The PDK used here is ASAP7 with modified .lib files: the timing, capacitance and power values were changed, while the .lef, .gds and wire RC files are unchanged. All results below are for the modified .lib, and differ from what the original PDK gives.

==> config.mk <==
export PLATFORM = asap7
export DESIGN_NAME = apb_reg_initiator_flat
export DESIGN_NICKNAME = d
export VERILOG_FILES = /design/src/rtl/apb_reg_initiator_pkg.sv /design/src/rtl/apb_reg_initiator_if.sv /design/src/rtl/apb_reg_initiator.sv /design/src/flat_wrapper.sv
export SDC_FILE = /design/constraint.sdc
export NUM_CORES = 1
export LEC_CHECK = 0
export BUFFER_PORTS_ARGS = -buffer_cell BUFx3_ASAP7_75t_R
export CORE_MARGIN = 1.5
export CORE_UTILIZATION = 56
export CORNER = TC
export CTS_CLUSTER_DIAMETER = 15
export DETAILED_ROUTE_END_ITERATION = 10
export PLACE_DENSITY = 0.87
export REMOVE_ABC_BUFFERS = 1
export SYNTH_ARGS = -nofsm -noshare
export SYNTH_HDL_FRONTEND = slang
export SYNTH_SLANG_ARGS = --single-unit
export TC_NLDM_LIB_FILES = /design/modified/asap7sc7p5t_AO_RVT_TT_nldm_211120.lib /design/modified/asap7sc7p5t_INVBUF_RVT_TT_nldm_220122.lib /design/modified/asap7sc7p5t_OA_RVT_TT_nldm_211120.lib /design/modified/asap7sc7p5t_SIMPLE_RVT_TT_nldm_211120.lib /design/modified/asap7sc7p5t_SEQ_RVT_TT_nldm_220123.lib
==> constraint.sdc <==
# times in ps, capacitances in fF
create_clock -name clk -period 880 [get_ports clk]
set_clock_uncertainty 20 [all_clocks]
set_input_delay 0 -clock clk [delete_from_list [all_inputs] [get_ports clk]]
set_output_delay 0 -clock clk [all_outputs]
set_load 2 [all_outputs]
==> src/rtl/apb_reg_initiator_pkg.sv <==
// Shared register-path types for the APB register initiator.
package apb_reg_initiator_pkg;

    localparam int unsigned APB_ADDR_W          = 32;
    localparam int unsigned APB_DATA_W          = 32;
    localparam int unsigned TIMEOUT_CYCLES_DFLT = 64;

    // Command carried on the request channel.
    typedef struct packed {
        logic                  write;
        logic [APB_ADDR_W-1:0] addr;
        logic [APB_DATA_W-1:0] wdata;
    } apbReqSt;

    // Result carried on the response channel.
    typedef struct packed {
        logic [APB_DATA_W-1:0] rdata;
        logic                  slverr;
        logic                  timeout;
    } apbRspSt;

    typedef enum logic [1:0] {
        ST_IDLE,
        ST_SETUP,
        ST_ACCESS,
        ST_RESP
    } apb_state_e;

endpackage

==> src/rtl/apb_reg_initiator_if.sv <==
// Ready/valid channel and APB3 bus interfaces used by the register initiator.

// Generic ready/valid channel carrying a flat payload.
interface rdy_vld_if #(
    parameter int unsigned W = 1
);
    logic         vld;
    logic         rdy;
    logic [W-1:0] pld;

    modport src (output vld, output pld, input  rdy);
    modport dst (input  vld, input  pld, output rdy);
endinterface

// APB3 bus: src is the requester, dst is the register target.
interface apb_if #(
    parameter int unsigned ADDR_W = 32,
    parameter int unsigned DATA_W = 32
);
    logic [ADDR_W-1:0] paddr;
    logic              psel;
    logic              penable;
    logic              pwrite;
    logic [DATA_W-1:0] pwdata;
    logic [DATA_W-1:0] prdata;
    logic              pready;
    logic              pslverr;

    modport src (
        output paddr, output psel, output penable, output pwrite, output pwdata,
        input  prdata, input  pready, input  pslverr
    );
    modport dst (
        input  paddr, input  psel, input  penable, input  pwrite, input  pwdata,
        output prdata, output pready, output pslverr
    );
endinterface

==> src/rtl/apb_reg_initiator.sv <==
// APB3 register requester: one command in, one APB transfer, one response out,
// with a bounded wait so a stalled target cannot hang the requester.
module apb_reg_initiator
    import apb_reg_initiator_pkg::*;
#(
    parameter int unsigned ADDR_W         = APB_ADDR_W,
    parameter int unsigned DATA_W         = APB_DATA_W,
    parameter int unsigned TIMEOUT_CYCLES = TIMEOUT_CYCLES_DFLT,
    parameter int unsigned ERRCNT_W       = 16
) (
    input  logic                clk,
    input  logic                rst_n,
    rdy_vld_if.dst              regReq,
    rdy_vld_if.src              regRsp,
    apb_if.src                  apbReg,
    output logic [ERRCNT_W-1:0] errCount
);

    // Wait counter is wide enough to hold TIMEOUT_CYCLES itself, so it never wraps.
    localparam int unsigned     WCNT_W     = (TIMEOUT_CYCLES == 0) ? 1 : $clog2(TIMEOUT_CYCLES + 1);
    localparam logic [WCNT_W-1:0] WCNT_LIMIT = WCNT_W'(TIMEOUT_CYCLES);

    apb_state_e          state_q, state_d;
    logic                req_rdy_q, req_rdy_d;
    logic [ADDR_W-1:0]   paddr_q, paddr_d;
    logic                pwrite_q, pwrite_d;
    logic [DATA_W-1:0]   pwdata_q, pwdata_d;
    logic                psel_q, psel_d;
    logic                penable_q, penable_d;
    logic                rsp_vld_q, rsp_vld_d;
    logic [DATA_W-1:0]   rsp_rdata_q, rsp_rdata_d;
    logic                rsp_slverr_q, rsp_slverr_d;
    logic                rsp_timeout_q, rsp_timeout_d;
    logic [WCNT_W-1:0]   wcnt_q, wcnt_d;
    logic [ERRCNT_W-1:0] errcnt_q, errcnt_d;
    logic [WCNT_W-1:0]   wcnt_inc;

    assign wcnt_inc = wcnt_q + WCNT_W'(1);

    // Next-state, datapath capture and registered-output decode.
    always_comb begin
        state_d       = state_q;
        paddr_d       = paddr_q;
        pwrite_d      = pwrite_q;
        pwdata_d      = pwdata_q;
        rsp_rdata_d   = rsp_rdata_q;
        rsp_slverr_d  = rsp_slverr_q;
        rsp_timeout_d = rsp_timeout_q;
        wcnt_d        = wcnt_q;
        errcnt_d      = errcnt_q;

        case (state_q)
            ST_IDLE: begin
                // req_rdy_q is only high in IDLE, and low for the first cycle after reset.
                if (regReq.vld && req_rdy_q) begin
                    state_d  = ST_SETUP;
                    paddr_d  = regReq.pld[DATA_W +: ADDR_W] & ~ADDR_W'(3);
                    pwrite_d = regReq.pld[ADDR_W + DATA_W];
                    pwdata_d = regReq.pld[DATA_W-1:0];
                    wcnt_d   = '0;
                end
            end
            ST_SETUP: begin
                state_d = ST_ACCESS;
            end
            ST_ACCESS: begin
                // pready takes priority over a timeout reached in the same cycle.
                if (apbReg.pready) begin
                    state_d       = ST_RESP;
                    rsp_rdata_d   = pwrite_q ? '0 : apbReg.prdata;
                    rsp_slverr_d  = apbReg.pslverr;
                    rsp_timeout_d = 1'b0;
                end else begin
                    if (wcnt_q != '1) begin
                        wcnt_d = wcnt_inc;
                    end
                    if ((TIMEOUT_CYCLES != 0) && (wcnt_inc == WCNT_LIMIT)) begin
                        state_d       = ST_RESP;
                        rsp_rdata_d   = '0;
                        rsp_slverr_d  = 1'b1;
                        rsp_timeout_d = 1'b1;
                    end
                end
            end
            ST_RESP: begin
                if (regRsp.rdy) begin
                    state_d = ST_IDLE;
                    if (rsp_slverr_q && (errcnt_q != '1)) begin
                        errcnt_d = errcnt_q + ERRCNT_W'(1);
                    end
                end
            end
            default: begin
                state_d = ST_IDLE;
            end
        endcase

        req_rdy_d = (state_d == ST_IDLE);
        psel_d    = (state_d == ST_SETUP) || (state_d == ST_ACCESS);
        penable_d = (state_d == ST_ACCESS);
        rsp_vld_d = (state_d == ST_RESP);
    end

    // State and output registers; reset drops the bus and discards any pending response.
    always_ff @(posedge clk or negedge rst_n) begin
        if (!rst_n) begin
            state_q       <= ST_IDLE;
            req_rdy_q     <= 1'b0;
            paddr_q       <= '0;
            pwrite_q      <= 1'b0;
            pwdata_q      <= '0;
            psel_q        <= 1'b0;
            penable_q     <= 1'b0;
            rsp_vld_q     <= 1'b0;
            rsp_rdata_q   <= '0;
            rsp_slverr_q  <= 1'b0;
            rsp_timeout_q <= 1'b0;
            wcnt_q        <= '0;
            errcnt_q      <= '0;
        end else begin
            state_q       <= state_d;
            req_rdy_q     <= req_rdy_d;
            paddr_q       <= paddr_d;
            pwrite_q      <= pwrite_d;
            pwdata_q      <= pwdata_d;
            psel_q        <= psel_d;
            penable_q     <= penable_d;
            rsp_vld_q     <= rsp_vld_d;
            rsp_rdata_q   <= rsp_rdata_d;
            rsp_slverr_q  <= rsp_slverr_d;
            rsp_timeout_q <= rsp_timeout_d;
            wcnt_q        <= wcnt_d;
            errcnt_q      <= errcnt_d;
        end
    end

    assign regReq.rdy     = req_rdy_q;
    assign regRsp.vld     = rsp_vld_q;
    assign regRsp.pld     = {rsp_rdata_q, rsp_slverr_q, rsp_timeout_q};
    assign apbReg.paddr   = paddr_q;
    assign apbReg.psel    = psel_q;
    assign apbReg.penable = penable_q;
    assign apbReg.pwrite  = pwrite_q;
    assign apbReg.pwdata  = pwdata_q;
    assign errCount       = errcnt_q;

endmodule

==> src/flat_wrapper.sv <==
// flat-port wrapper written by rule: the top's interface ports become plain ports
module apb_reg_initiator_flat import apb_reg_initiator_pkg::*;
#(
    parameter int unsigned ADDR_W         = APB_ADDR_W,
    parameter int unsigned DATA_W         = APB_DATA_W,
    parameter int unsigned TIMEOUT_CYCLES = TIMEOUT_CYCLES_DFLT,
    parameter int unsigned ERRCNT_W       = 16
)
  (clk, rst_n, errCount, regReq_vld, regReq_pld, regReq_rdy, regRsp_vld, regRsp_pld, regRsp_rdy, apbReg_paddr, apbReg_psel, apbReg_penable, apbReg_pwrite, apbReg_pwdata, apbReg_prdata, apbReg_pready, apbReg_pslverr);
  rdy_vld_if #(.W(65)) regReq_i ();
  rdy_vld_if #(.W(34)) regRsp_i ();
  apb_if #(.ADDR_W(ADDR_W), .DATA_W(DATA_W)) apbReg_i ();
  input  logic clk;
  input  logic rst_n;
  output logic [ERRCNT_W-1:0] errCount;
  input wire logic [$bits(regReq_i.vld)-1:0] regReq_vld;
  input wire logic [$bits(regReq_i.pld)-1:0] regReq_pld;
  output wire logic [$bits(regReq_i.rdy)-1:0] regReq_rdy;
  output wire logic [$bits(regRsp_i.vld)-1:0] regRsp_vld;
  output wire logic [$bits(regRsp_i.pld)-1:0] regRsp_pld;
  input wire logic [$bits(regRsp_i.rdy)-1:0] regRsp_rdy;
  output wire logic [$bits(apbReg_i.paddr)-1:0] apbReg_paddr;
  output wire logic [$bits(apbReg_i.psel)-1:0] apbReg_psel;
  output wire logic [$bits(apbReg_i.penable)-1:0] apbReg_penable;
  output wire logic [$bits(apbReg_i.pwrite)-1:0] apbReg_pwrite;
  output wire logic [$bits(apbReg_i.pwdata)-1:0] apbReg_pwdata;
  input wire logic [$bits(apbReg_i.prdata)-1:0] apbReg_prdata;
  input wire logic [$bits(apbReg_i.pready)-1:0] apbReg_pready;
  input wire logic [$bits(apbReg_i.pslverr)-1:0] apbReg_pslverr;
  assign regReq_i.vld = regReq_vld;
  assign regReq_i.pld = regReq_pld;
  assign regReq_rdy = regReq_i.rdy;
  assign regRsp_vld = regRsp_i.vld;
  assign regRsp_pld = regRsp_i.pld;
  assign regRsp_i.rdy = regRsp_rdy;
  assign apbReg_paddr = apbReg_i.paddr;
  assign apbReg_psel = apbReg_i.psel;
  assign apbReg_penable = apbReg_i.penable;
  assign apbReg_pwrite = apbReg_i.pwrite;
  assign apbReg_pwdata = apbReg_i.pwdata;
  assign apbReg_i.prdata = apbReg_prdata;
  assign apbReg_i.pready = apbReg_pready;
  assign apbReg_i.pslverr = apbReg_pslverr;
  apb_reg_initiator #(.ADDR_W(ADDR_W), .DATA_W(DATA_W), .TIMEOUT_CYCLES(TIMEOUT_CYCLES), .ERRCNT_W(ERRCNT_W)) u_core (.clk(clk), .rst_n(rst_n), .regReq(regReq_i), .regRsp(regRsp_i), .apbReg(apbReg_i), .errCount(errCount));
endmodule
==> asap7_excerpts/config.mk <==
# Some lines of asap7/config.mk
# The design's config.mk overrides what is set with ?=.
export DONT_USE_CELLS          = *x1p*_ASAP7* *xp*_ASAP7*
export DONT_USE_CELLS          += SDF* ICG*
export MIN_ROUTING_LAYER       ?= M2
export MIN_CLK_ROUTING_LAYER   ?= M4
export MAX_ROUTING_LAYER       ?= M7
==> asap7_excerpts/tech.lef <==
# Some lines of asap7/lef/asap7_tech_1x_201209.lef
LAYER M2
  TYPE ROUTING ;
  DIRECTION HORIZONTAL ;
  WIDTH 0.018 ;
  PITCH 0.045 0.036 ;
END M2
LAYER M3
  TYPE ROUTING ;
  DIRECTION VERTICAL ;
  PITCH 0.036 ;
  WIDTH 0.018 ;
END M3
LAYER M4
  TYPE ROUTING ;
  DIRECTION HORIZONTAL ;
  PITCH 0.048 ;
  WIDTH 0.024 ;
END M4
LAYER M5
  TYPE ROUTING ;
  DIRECTION VERTICAL ;
  PITCH 0.048 ;
  WIDTH 0.024 ;
END M5
LAYER M6
  TYPE ROUTING ;
  DIRECTION HORIZONTAL ;
  PITCH 0.064 ;
  WIDTH 0.032 ;
END M6
LAYER M7
  TYPE ROUTING ;
  DIRECTION VERTICAL ;
  PITCH 0.064 ;
  WIDTH 0.032 ;
  TYPE ROUTING ;
  DIRECTION VERTICAL ;
END M7
# Some lines of asap7/lef/asap7sc7p5t_28_R_1x_220121a.lef
SITE asap7sc7p5t
  CLASS CORE ;
  SIZE 0.054 BY 0.270 ;
END asap7sc7p5t
==> asap7_excerpts/setRC.tcl <==
# Some lines of asap7/setRC.tcl
# Resistance in kohm and capacitance in fF, per um of wire. Final timing uses extracted values instead.
set_layer_rc -layer M2 -resistance 4.62311E-02 -capacitance 1.84542E-01
set_layer_rc -layer M3 -resistance 3.63251E-02 -capacitance 1.53955E-01
set_layer_rc -layer M4 -resistance 2.03083E-02 -capacitance 1.89434E-01
set_layer_rc -layer M5 -resistance 1.93005E-02 -capacitance 1.71593E-01
set_layer_rc -layer M6 -resistance 1.18619E-02 -capacitance 1.76146E-01
set_layer_rc -layer M7 -resistance 1.25311E-02 -capacitance 1.47030E-01
set_wire_rc -signal -resistance 3.23151E-02 -capacitance 1.73323E-01
set_wire_rc -clock -resistance 5.13971E-02 -capacitance 1.44549E-01
==> asap7_excerpts/modified/cells.lib <==
/* modified .lib: these are not the original PDK's values */
/* Excerpt of the modified library that the flow read. Cells: for some kinds of gate, the type with
   the most total area after synthesis of run 1. It also covers part of the worst setup path after
   synthesis of run 1. Delay tables are given for some arcs of that path, cut to the rows and
   columns near its slews and loads. Where several tables fit an arc's edges, the slowest sets its
   delay; tables that set no delay on this path are left out. The other tables are samples, cut to
   their first index points. Units and nominal conditions, the same in each file, are given once.
   Other cells, attributes and tables are omitted. */
/* /design/modified/asap7sc7p5t_AO_RVT_TT_nldm_211120.lib (modified) */
library (asap7sc7p5t_AO_RVT_TT_nldm_211120) {
  delay_model : table_lookup;
  capacitive_load_unit (1,ff);
  leakage_power_unit : "1pW";
  time_unit : "1ps";
  voltage_unit : "1V";
  input_threshold_pct_fall : 50;
  input_threshold_pct_rise : 50;
  nom_voltage : 0.7;
  output_threshold_pct_fall : 50;
  output_threshold_pct_rise : 50;
  slew_lower_threshold_pct_fall : 10;
  slew_lower_threshold_pct_rise : 10;
  slew_upper_threshold_pct_fall : 90;
  slew_upper_threshold_pct_rise : 90;
  lu_table_template (delay_template_7x7_x1) {
    variable_1 : input_net_transition;
    variable_2 : total_output_net_capacitance;
  }
  power_lut_template (power_template_7x7_x1) {
    variable_1 : input_transition_time;
    variable_2 : total_output_net_capacitance;
  }
  cell (AO21x1_ASAP7_75t_R) {
    area : 0.08748;
    leakage_power () {
      value : 197.773;
    }
    pin (Y) {
      direction : output;
      function : "(A1 * A2) + (B)";
      timing () {
        related_pin : "B";
        timing_sense : positive_unate;
        timing_type : combinational;
        when : "(!A1 * A2)";
        cell_rise (delay_template_7x7_x1) {
          index_1 ("10, 20");
          index_2 ("0.72, 1.44, 2.88");
          values ( \
            "18.7727, 22.5124, 29.5937", \
            "22.3644, 26.1156, 33.2112" \
          );
        }
      }
      internal_power () {
        related_pin : "B";
        when : "(!A1 * !A2)";
        rise_power (power_template_7x7_x1) {
          index_1 ("5, 10");
          index_2 ("0.72, 1.44");
          values ( \
            "0.0929862, 0.0967159", \
            "0.089159, 0.092678" \
          );
        }
      }
    }
    pin (A1) {
      direction : input;
      capacitance : 0.472621;
      rise_capacitance : 0.472621;
      fall_capacitance : 0.465357;
    }
    pin (A2) {
      direction : input;
      capacitance : 0.484517;
      rise_capacitance : 0.484517;
      fall_capacitance : 0.484168;
    }
    pin (B) {
      direction : input;
      capacitance : 0.485126;
      rise_capacitance : 0.479833;
      fall_capacitance : 0.485126;
    }
  }
}
/* /design/modified/asap7sc7p5t_INVBUF_RVT_TT_nldm_220122.lib (modified) */
library (asap7sc7p5t_INVBUF_RVT_TT_nldm_211120) {
  lu_table_template (delay_template_7x7_x1) {
    variable_1 : input_net_transition;
    variable_2 : total_output_net_capacitance;
  }
  cell (BUFx2_ASAP7_75t_R) {
    area : 0.0729;
    leakage_power () {
      value : 165.075;
    }
    pin (Y) {
      direction : output;
      function : "A";
    }
    pin (A) {
      direction : input;
      capacitance : 0.454137;
      rise_capacitance : 0.454137;
      fall_capacitance : 0.454095;
    }
  }
  cell (BUFx6f_ASAP7_75t_R) {
    area : 0.1458;
    pin (Y) {
      direction : output;
      function : "A";
      timing () {
        related_pin : "A";
        timing_sense : positive_unate;
        timing_type : combinational;
        cell_rise (delay_template_7x7_x1) {
          index_1 ("40, 80");
          index_2 ("2.88, 5.76");
          values ( \
            "36.3241, 39.9703", \
            "46.3157, 50.133" \
          );
        }
        cell_fall (delay_template_7x7_x1) {
          index_1 ("10, 20, 40");
          index_2 ("2.88, 5.76");
          values ( \
            "25.9981, 29.3062", \
            "31.2528, 34.514", \
            "40.0923, 43.5154" \
          );
        }
      }
    }
    pin (A) {
      direction : input;
      capacitance : 1.02244;
      rise_capacitance : 1.02144;
      fall_capacitance : 1.02244;
    }
  }
  cell (INVx1_ASAP7_75t_R) {
    area : 0.04374;
    leakage_power () {
      value : 51.1588;
    }
    pin (Y) {
      direction : output;
      function : "!A";
      timing () {
        related_pin : "A";
        timing_sense : negative_unate;
        timing_type : combinational;
        cell_rise (delay_template_7x7_x1) {
          index_1 ("5, 10");
          index_2 ("0.72, 1.44, 2.88");
          values ( \
            "11.8112, 16.8285, 26.6341", \
            "14.8759, 19.8632, 29.6051" \
          );
        }
      }
    }
    pin (A) {
      direction : input;
      capacitance : 0.619928;
      rise_capacitance : 0.619928;
      fall_capacitance : 0.619647;
    }
  }
}
/* /design/modified/asap7sc7p5t_OA_RVT_TT_nldm_211120.lib (modified) */
library (asap7sc7p5t_OA_RVT_TT_nldm_211120) {
  lu_table_template (delay_template_7x7_x1) {
    variable_1 : input_net_transition;
    variable_2 : total_output_net_capacitance;
  }
  cell (OAI21x1_ASAP7_75t_R) {
    area : 0.11664;
    leakage_power () {
      value : 203.123;
    }
    pin (Y) {
      direction : output;
      function : "(!A1 * !A2) + (!B)";
      timing () {
        related_pin : "A1";
        timing_sense : negative_unate;
        timing_type : combinational;
        cell_rise (delay_template_7x7_x1) {
          index_1 ("5, 10");
          index_2 ("0.72, 1.44");
          values ( \
            "11.4681, 14.6314", \
            "13.1519, 16.347" \
          );
        }
      }
    }
    pin (A1) {
      direction : input;
      capacitance : 1.05678;
      rise_capacitance : 1.05678;
      fall_capacitance : 1.0422;
    }
    pin (A2) {
      direction : input;
      capacitance : 0.904872;
      rise_capacitance : 0.904872;
      fall_capacitance : 0.904801;
    }
    pin (B) {
      direction : input;
      capacitance : 1.18816;
      rise_capacitance : 1.18612;
      fall_capacitance : 1.18816;
    }
  }
}
/* /design/modified/asap7sc7p5t_SIMPLE_RVT_TT_nldm_211120.lib (modified) */
library (asap7sc7p5t_SIMPLE_RVT_TT_nldm_211120) {
  lu_table_template (delay_template_7x7_x1) {
    variable_1 : input_net_transition;
    variable_2 : total_output_net_capacitance;
  }
  power_lut_template (power_template_7x7_x1) {
    variable_1 : input_transition_time;
    variable_2 : total_output_net_capacitance;
  }
  cell (AND2x2_ASAP7_75t_R) {
    area : 0.08748;
    leakage_power () {
      value : 175.25;
    }
    pin (Y) {
      direction : output;
      function : "(A * B)";
      internal_power () {
        related_pin : "B";
        rise_power (power_template_7x7_x1) {
          index_1 ("5, 10");
          index_2 ("1.44, 2.88, 5.76");
          values ( \
            "0.203113, 0.212308, 0.221724", \
            "0.199189, 0.208284, 0.217915" \
          );
        }
      }
    }
    pin (A) {
      direction : input;
      capacitance : 0.343161;
      rise_capacitance : 0.343161;
      fall_capacitance : 0.333773;
    }
    pin (B) {
      direction : input;
      capacitance : 0.373689;
      rise_capacitance : 0.373478;
      fall_capacitance : 0.373689;
    }
  }
  cell (AND3x1_ASAP7_75t_R) {
    area : 0.08748;
    pin (Y) {
      direction : output;
      function : "(A * B * C)";
      timing () {
        related_pin : "B";
        timing_sense : positive_unate;
        timing_type : combinational;
        cell_rise (delay_template_7x7_x1) {
          index_1 ("5, 10, 20, 40");
          index_2 ("0.72, 1.44, 2.88");
          values ( \
            "24.7939, 28.8426, 35.8273", \
            "26.0281, 30.0663, 37.0351", \
            "28.4709, 32.486, 39.4449", \
            "32.6763, 36.829, 43.894" \
          );
        }
      }
    }
    pin (A) {
      direction : input;
      capacitance : 0.418726;
      rise_capacitance : 0.418262;
      fall_capacitance : 0.418726;
    }
    pin (B) {
      direction : input;
      capacitance : 0.392641;
      rise_capacitance : 0.392641;
      fall_capacitance : 0.384182;
    }
    pin (C) {
      direction : input;
      capacitance : 0.392126;
      rise_capacitance : 0.392126;
      fall_capacitance : 0.382887;
    }
  }
  cell (NAND2x1_ASAP7_75t_R) {
    area : 0.08748;
    leakage_power () {
      value : 120.431;
    }
    pin (Y) {
      direction : output;
      function : "(!A) + (!B)";
      timing () {
        related_pin : "A";
        timing_sense : negative_unate;
        timing_type : combinational;
        cell_rise (delay_template_7x7_x1) {
          index_1 ("5, 10");
          index_2 ("0.72, 1.44, 2.88");
          values ( \
            "18.6788, 24.0143, 34.421", \
            "21.7665, 27.2772, 37.6492" \
          );
        }
      }
    }
    pin (A) {
      direction : input;
      capacitance : 0.802048;
      rise_capacitance : 0.802048;
      fall_capacitance : 0.772717;
    }
    pin (B) {
      direction : input;
      capacitance : 0.802168;
      rise_capacitance : 0.800963;
      fall_capacitance : 0.802168;
    }
  }
  cell (NOR2x1_ASAP7_75t_R) {
    area : 0.08748;
    leakage_power () {
      value : 135.404;
    }
    pin (Y) {
      direction : output;
      function : "(!A * !B)";
      timing () {
        related_pin : "A";
        timing_sense : negative_unate;
        timing_type : combinational;
        cell_rise (delay_template_7x7_x1) {
          index_1 ("5, 10, 20");
          index_2 ("0.72, 1.44");
          values ( \
            "12.06, 15.7057", \
            "14.0138, 17.6883", \
            "17.1159, 21.2047" \
          );
        }
      }
    }
    pin (A) {
      direction : input;
      capacitance : 0.901224;
      rise_capacitance : 0.867369;
      fall_capacitance : 0.901224;
    }
    pin (B) {
      direction : input;
      capacitance : 0.915462;
      rise_capacitance : 0.915462;
      fall_capacitance : 0.913239;
    }
  }
  cell (OR3x1_ASAP7_75t_R) {
    area : 0.08748;
    leakage_power () {
      value : 165.961;
    }
    pin (Y) {
      direction : output;
      function : "(A) + (B) + (C)";
    }
    pin (A) {
      direction : input;
      capacitance : 0.490952;
      rise_capacitance : 0.490952;
      fall_capacitance : 0.489212;
    }
    pin (B) {
      direction : input;
      capacitance : 0.459041;
      rise_capacitance : 0.449647;
      fall_capacitance : 0.459041;
    }
    pin (C) {
      direction : input;
      capacitance : 0.459279;
      rise_capacitance : 0.449008;
      fall_capacitance : 0.459279;
    }
  }
  cell (OR4x1_ASAP7_75t_R) {
    area : 0.10206;
    pin (Y) {
      direction : output;
      function : "(A) + (B) + (C) + (D)";
      timing () {
        related_pin : "D";
        timing_sense : positive_unate;
        timing_type : combinational;
        cell_fall (delay_template_7x7_x1) {
          index_1 ("5, 10, 20, 40, 80, 160");
          index_2 ("0.72, 1.44, 2.88");
          values ( \
            "39.2412, 43.5969, 50.6578", \
            "40.3225, 44.6648, 51.7245", \
            "42.3174, 46.6821, 53.7411", \
            "45.9685, 50.3204, 57.3437", \
            "51.2083, 55.6962, 62.998", \
            "58.6298, 63.3825, 70.9607" \
          );
        }
      }
    }
    pin (A) {
      direction : input;
      capacitance : 0.494825;
      rise_capacitance : 0.494825;
      fall_capacitance : 0.491773;
    }
    pin (B) {
      direction : input;
      capacitance : 0.45804;
      rise_capacitance : 0.449091;
      fall_capacitance : 0.45804;
    }
    pin (C) {
      direction : input;
      capacitance : 0.454655;
      rise_capacitance : 0.445734;
      fall_capacitance : 0.454655;
    }
    pin (D) {
      direction : input;
      capacitance : 0.470803;
      rise_capacitance : 0.460477;
      fall_capacitance : 0.470803;
    }
  }
  cell (TIEHIx1_ASAP7_75t_R) {
    area : 0.04374;
    leakage_power () {
      value : 1.42924;
    }
    pin (H) {
      direction : output;
      function : "1";
    }
  }
  cell (XNOR2x2_ASAP7_75t_R) {
    area : 0.16038;
    leakage_power () {
      value : 425.767;
    }
    pin (Y) {
      direction : output;
      function : "(A * B) + (!A * !B)";
      timing () {
        related_pin : "A";
        timing_sense : positive_unate;
        timing_type : combinational;
        when : "B";
        cell_rise (delay_template_7x7_x1) {
          index_1 ("5, 10, 20");
          index_2 ("1.44, 2.88");
          values ( \
            "28.377, 33.166", \
            "29.8732, 34.6616", \
            "32.7864, 37.559" \
          );
        }
      }
    }
    pin (A) {
      direction : input;
      capacitance : 1.04074;
      rise_capacitance : 1.03618;
      fall_capacitance : 1.04074;
    }
    pin (B) {
      direction : input;
      capacitance : 1.00617;
      rise_capacitance : 1.00617;
      fall_capacitance : 0.894274;
    }
  }
}
/* /design/modified/asap7sc7p5t_SEQ_RVT_TT_nldm_220123.lib (modified) */
library (asap7sc7p5t_SEQ_RVT_TT_nldm_220123) {
  lu_table_template (delay_template_7x7) {
    variable_1 : input_net_transition;
    variable_2 : total_output_net_capacitance;
  }
  power_lut_template (passive_power_template_7x1) {
    variable_1 : input_transition_time;
  }
  cell (DFFASRHQNx1_ASAP7_75t_R) {
    area : 0.37908;
    leakage_power () {
      value : 300.097;
    }
    pin (QN) {
      direction : output;
      function : "IQN";
      timing () {
        related_pin : "CLK";
        timing_sense : non_unate;
        timing_type : rising_edge;
        cell_fall (delay_template_7x7) {
          index_1 ("5, 10, 20");
          index_2 ("1.44, 2.88, 5.76");
          values ( \
            "66.2716, 76.6264, 91.9356", \
            "68.238, 78.5978, 93.9069", \
            "72.0673, 82.4291, 97.741" \
          );
        }
      }
    }
    pin (CLK) {
      direction : input;
      capacitance : 0.407351;
      rise_capacitance : 0.407351;
      fall_capacitance : 0.405764;
      internal_power () {
        when : "(!D * !RESETN * !SETN * !QN)";
        rise_power (passive_power_template_7x1) {
          index_1 ("5, 10");
          values ( \
            "0.309736, 0.306365" \
          );
        }
      }
    }
    pin (D) {
      direction : input;
      capacitance : 0.494278;
      rise_capacitance : 0.494278;
      fall_capacitance : 0.491704;
    }
    pin (RESETN) {
      direction : input;
      capacitance : 0.651015;
      rise_capacitance : 0.651015;
      fall_capacitance : 0.648845;
    }
    pin (SETN) {
      direction : input;
      capacitance : 0.949916;
      rise_capacitance : 0.947971;
      fall_capacitance : 0.949916;
    }
    ff (IQN,IQNN) {
      clear : "!SETN";
      clocked_on : "CLK";
      next_state : "!D";
      preset : "!RESETN";
    }
  }
}
The following results are with the modified .lib, not the original.
The excerpt's cells in the synthesized netlist of run 1
{ "synth_cell_usage": {"columns": ["lib_cell", "count", "total_area_um2"], "rows": [
  ["DFFASRHQNx1", 126, 47.764],
  ["AO21x1", 95, 8.311],
  ["AND2x2", 68, 5.949],
  ["INVx1", 131, 5.730],
  ["AND3x1", 37, 3.237],
  ["BUFx2", 28, 2.041],
  ["XNOR2x2", 10, 1.604],
  ["OR3x1", 14, 1.225],
  ["NOR2x1", 11, 0.962],
  ["BUFx6f", 6, 0.875],
  ["OAI21x1", 7, 0.816],
  ["OR4x1", 6, 0.612],
  ["NAND2x1", 2, 0.175],
  ["TIEHIx1", 1, 0.044],
  ["types not in the excerpt (14)", 37, 3.980],
  ["all cells", 579, 83.325]
]} }

Slew, load and delay along the worst setup path after synthesis of run 1
No wires, ideal clock.
{ "synth_launch": {"path_kind": "register -> register", "launch_clock_arrival_ps": 0.0} }
{ "synth_arcs": {"columns": ["lib_cell", "arc", "edge_in_out", "input_slew_ps", "load_fF", "arc_delay_ps", "t_out_ps"], "rows": [
  ["DFFASRHQNx1", "CLK -> QN", "rise -> fall", 0.0, 4.00, 80.6, 80.6],
  ["OR4x1", "D -> Y", "fall -> fall", 51.6, 1.02, 49.3, 129.9],
  ["BUFx6f", "A -> Y", "fall -> fall", 17.7, 4.47, 31.9, 161.8],
  ["OR4x1", "D -> Y", "fall -> fall", 14.5, 2.21, 49.3, 211.2],
  ["AOI21x1", "A2 -> Y", "fall -> rise", 26.2, 4.33, 36.4, 247.5],
  ["BUFx6f", "A -> Y", "rise -> rise", 66.0, 3.93, 44.2, 291.7],
  ["AND3x1", "B -> Y", "rise -> rise", 17.9, 0.48, 26.6, 318.3],
  ["AO21x1", "B -> Y", "rise -> rise", 12.0, 0.49, 18.3, 336.6]
]} }
{ "synth_path_end": {"arrival_ps": 336.6, "t_required_ps": 836.1, "path_slack_ps": 499.5} }

The following results are with the modified .lib, not the original.
==> impl_results.md, run 1 <==
* Status: stopped before the end
* Exit stage: 5_1_grt
* Err: [ERROR DPL-0033] detailed placement checks failed during check placement.
* Post-CTS setup buffers at 0
* Placement Cell Area at roughly 110 um2
* IO Pins at roughly 220
* Root buffer cell: BUFx4
* Port Buffers at 217
* Share of the synthesized area in the top cell type at 0.5732
* Synthesized area per cell at approximately 0.14 um2
* Seq cells post-synth at 126
* Initial Util at 0.5773
* Largest area contributor in the netlist: DFFASRHQNx1
* Top cells by area, synth: DFFASRHQNx1 (57%), AO21x1 (10%), AND2x2 (7.1%)
* Pre-CTS setup slack at slightly above 400 ps
* Post-synthesis sequential area ratio at 0.5732
* Synth Warn # at 1
* Clk sink count at around 130
* DP HPWL at between 1500 and 2000 um
* CTS Buf Count at 17
* Mapped cell area at 83.33 um2
* Deepest clock path buffer count at 2
* Num rows at between 40 and 50
* Die H at roughly 15 um
* Largest net degree at the start of global routing at 68
* Netlist cell types at 28
* Htree depth at 4
* GPL Wtd Cong at roughly 0.57
* Cell count after synthesis at approximately 580
* Die X at roughly 15 um
==> cell families after synthesis <==
logic type | Yosys count | share of synthesized area
xor+xnor | 11 | 0.02135
other cells | 2 | 0.001050
compound gates | 121 | 0.1349
simple gates | 153 | 0.1647
flops | 126 | 0.5732
buf+inv | 166 | 0.1048
==> cell usage after synthesis <==
master       count
AND2x2          68
AND3x1          37
AND4x1           4
AND5x1           1
AO21x1          95
AO21x2           3
AO32x1           1
AOI21x1          6
AOI22x1          1
BUFx2           28
BUFx3            1
BUFx6f           6
DFFASRHQNx1    126
INVx1          131
NAND2x1          2
NOR2x1          11
NOR3x1           1
OA211x2          2
OA21x2           6
OAI21x1          7
OR2x2            6
OR3x1           14
OR4x1            6
OR5x1            3
TIEHIx1          1
TIELOx1          1
XNOR2x1          1
XNOR2x2         10
==> what timing repair did <==
action,in CTS
endpoints found under the setup margin,0
hold endpoints to repair,190
hold buffers,206
==> through the flow <==
stage          hold WS, ps  std cells
4_1_cts             -100.2       1216
3_5_place_dp         24.42        978
3_3_place_gp         23.97        978
2_1_floorplan       -44.13        670
==> run 2, diff against run 1 <==
--- a/config.mk
+++ b/config.mk
@@ -7,11 +7,10 @@
 export LEC_CHECK = 0
 export BUFFER_PORTS_ARGS = -buffer_cell BUFx3_ASAP7_75t_R
 export CORE_MARGIN = 1.5
-export CORE_UTILIZATION = 56
+export CORE_UTILIZATION = 40
 export CORNER = TC
-export CTS_CLUSTER_DIAMETER = 15
 export DETAILED_ROUTE_END_ITERATION = 10
-export PLACE_DENSITY = 0.87
+export PLACE_DENSITY_LB_ADDON = 0.15
 export REMOVE_ABC_BUFFERS = 1
 export SYNTH_ARGS = -nofsm -noshare
 export SYNTH_HDL_FRONTEND = slang
The following results are with the modified .lib, not the original.
==> impl_results.md, run 2 <==
* Unrepaired setup endpoints after global routing: no
* Vias in the first global route at 6,930
* Largest area contributor in the netlist: DFFASRHQNx1
* Synthesized area per cell at 0.1439 um2 (unchanged)
* Post-synth ARST share at 1.000 (unchanged)
* Die H at 17.43 um (+15%)
* Root buffer cell: BUFx4
* First-pass GRT wire length at 3369 um
* Cell count after synthesis at 579 (unchanged)
* Initial Util at 0.4039 (-0.1734)
* Synth Warn # at 1 (unchanged)
* Die area at about 300 um2
* Pins over their slew limit at 0
* Netlist cell types at 28 (unchanged)
* Count leader, synth: INVx1
* Compound-cell area share of the yosys netlist at 0.1349 (unchanged)
* IO Pins at 222 (unchanged)
* Top cells by area, synth: DFFASRHQNx1 (57%), AO21x1 (10%), AND2x2 (7.1%)
* Period utilisation layout at 0.5747
* Port Buffers at 217 (unchanged)
* Arrival time worst endpoint at between 500 and 600 ps
* Total negative slack at 0 ps
* Largest family of logic cells by synthesized area: simple AND/OR/NAND/NOR gates
* Most common cell after layout, fill and taps aside: BUFx2
* Commonest cells post-synth: INVx1 (131), DFFASRHQNx1 (126), AO21x1 (95), AND2x2 (68), AND3x1 (37)
* Mapped cell area at 83.33 um2 (unchanged)
* Drt pass-1 iters at 3
* Area of the multi-input gates at 26.74 um2
* Post-synthesis sequential area ratio at 0.5732 (unchanged)
* Pwr/cell area at 5830 nW/um2
* Top_reg_cell synth: DFFASRHQNx1
* Simple-gate share of the synthesized area at 0.1647 (unchanged)
* GPL Wtd Cong at 0.5392 (-5.8%)
* Post-CTS Resized at 0
* Die X at 17.43 um (+15%)
* # setup viols final at 0
* Number of cells on the worst reg-to-reg path at 7
* Sequential cell area at ~48 um2
* Largest net degree at the start of global routing at 95
* Hold Path Class: input pin to flip-flop
* Htree depth at 4 (unchanged)
* Clk slew on worst S/H paths at between 20 and 25 ps
* CTS tree: done
* Status: complete, no violations
* Max IR drop VDD at approximately 1.6 mV
* Ant. Diodes at 0
* ANT nets after route at 0
* Area grow syn2layout at 76.13%
* Xor and xnor area share after synthesis at 0.02135 (unchanged)
* GRT overflow at 0
* Via count at between 8k and 9k
* Placement Cell Area at 108.2 um2 (+0.54%)
* Adder-cell share of the synthesized area at 0 (unchanged)
* Vias/cell at 5.535
* Insertion delay to the later sink of the worst-skew pair at approximately 120 ps
* Drt total wl at roughly 2400 um
* Net Sw Power at between 200 and 300 uW
* Share of the synthesized area in the top cell type at 0.5732 (unchanged)
* Leakage Power at 153.1 nW
* Pre-CTS setup slack at 411.9 ps (-2.391 ps)
* Sequential fraction of design power at 0.388
* Endpoints failing hold at 0
* Max Cap Viol at 0
* Share of layout cells above drive strength 1 at 0.5830
* Post-route minimum period at just over 500 ps
* Layout fillers at 998
* DP HPWL at 1401 um (-8.7%)
* Commonest cells after routing, fill and taps aside: BUFx2 (460), BUFx3 (218), INVx1 (131)
* WS Path Type: flip-flop to flip-flop
* DRC violations left at 0
* Least-Margin Pin Slew at 245.3 ps
* Power Total at between 800 and 900 uW
* CTS Buf Count at 17 (unchanged)
* Deepest clock path buffer count at 2 (unchanged)
* Num rows at 53 (+20%)
* Crit path capture type: flip-flop
* Comb power frac at 0.441
* CP Launch Type: flip-flop
* Iteration-0 DRC Markers at 127
* Drt wl/cell at approximately 1.6 um
* Final non-filler cell area at ~150 um2
* Clock power frac at 0.171
* Nets at approximately 1.5k
* Clk sink count at 126 (unchanged)
* Setup ws final at around 370 ps
* Seq cells post-synth at 126 (unchanged)
* Total track usage at 0.08679
* Pint at between 500 and 600 uW
* Switching part of the total at 0.3244
* Slew margin rel. at 0.2333
* Max Fclk at just under 2000 MHz
* Crit Path Max Fanout at 33
* Core Footprint at a little over 200 um2
* Hold depth at 7
* CP Data Required Time at roughly 960 ps
run 2: path summary, 6_finish.rpt:
kind,from,end,slack (ps)
min,regReq_pld[54],u_core.apbReg.paddr[22],3
max in group asynchronous,rst_n,u_core.errCount[8],744
max,u_core.wcnt_q[0],u_core.rsp_rdata_q[11],374
min reg2reg,u_core.wcnt_q[6],u_core.wcnt_q[6],50
min in group asynchronous,rst_n,u_core.rsp_rdata_q[22],28
max reg2reg,u_core.wcnt_q[0],u_core.rsp_rdata_q[11],374
run 2: repair_timing:
item,4_1_cts,5_1_grt
endpoints found under the hold margin,251,120
endpoints found under the setup margin,0,0
hold buffers,209,248
setup buffers,0,0
run 2: power groups by stage:
stage / clock network [mW] / logic [mW] / registers [mW]
after floorplan: 0 / 0.188 / 0.332
final: 0.147 / 0.377 / 0.332
after global routing: 0.155 / 0.398 / 0.336
after global placement: 0 / 0.300 / 0.336
after detailed placement: 0 / 0.300 / 0.337
after CTS: 0.149 / 0.339 / 0.331
run 2: metal layers:
layer	routed length (um)	vias up	track usage
M1	-	3234	-
M2	790	4332	0.1667
M3	1253	487	0.1752
M4	227	166	0.04264
M5	156	0	0.04226
M6	0	0	0
M7	0	-	0
run 2: cells by family (layout without fill, tap and decap cells):
logic type / count (synthesis) / count (layout)
flip-flops: 126 / 126
AND/OR/NAND/NOR: 153 / 153
AO/OA/AOI/OAI: 121 / 121
XOR/XNOR: 11 / 11
buffers and inverters: 166 / 840
other: 2 / 128
run 2: area by class of cell:
class	instances	area share
inverter	131	0.03904
tap	106	0.02106
tie	128	0.03815
multi-input combinational	285	0.1822
sequential	126	0.3255
clock buffer	23	0.03119
timing repair buffer	677	0.3586
clock inverter	9	0.004272
run 2: worst max-delay path, cell delays in order, from the launching register on:
cell and delay [ps]:
DFFASRHQNx1 91, OR4x1 70, OR4x1 57, AOI21x1 106, AND3x1 53, BUFx2 30
AO21x1 20, BUFx2 29
run 2: stage by stage:
stage	hold WS (ps)	instances	utilization
floorplan	-44.13	670	-
global placement	8.361	996	0.5246
detailed placement	8.347	996	0.5246
CTS	-103.3	1237	0.6237
global route	-1.053	1485	0.7113
finish	2.621	1485	0.7113
(Power assumes the default switching activity.)
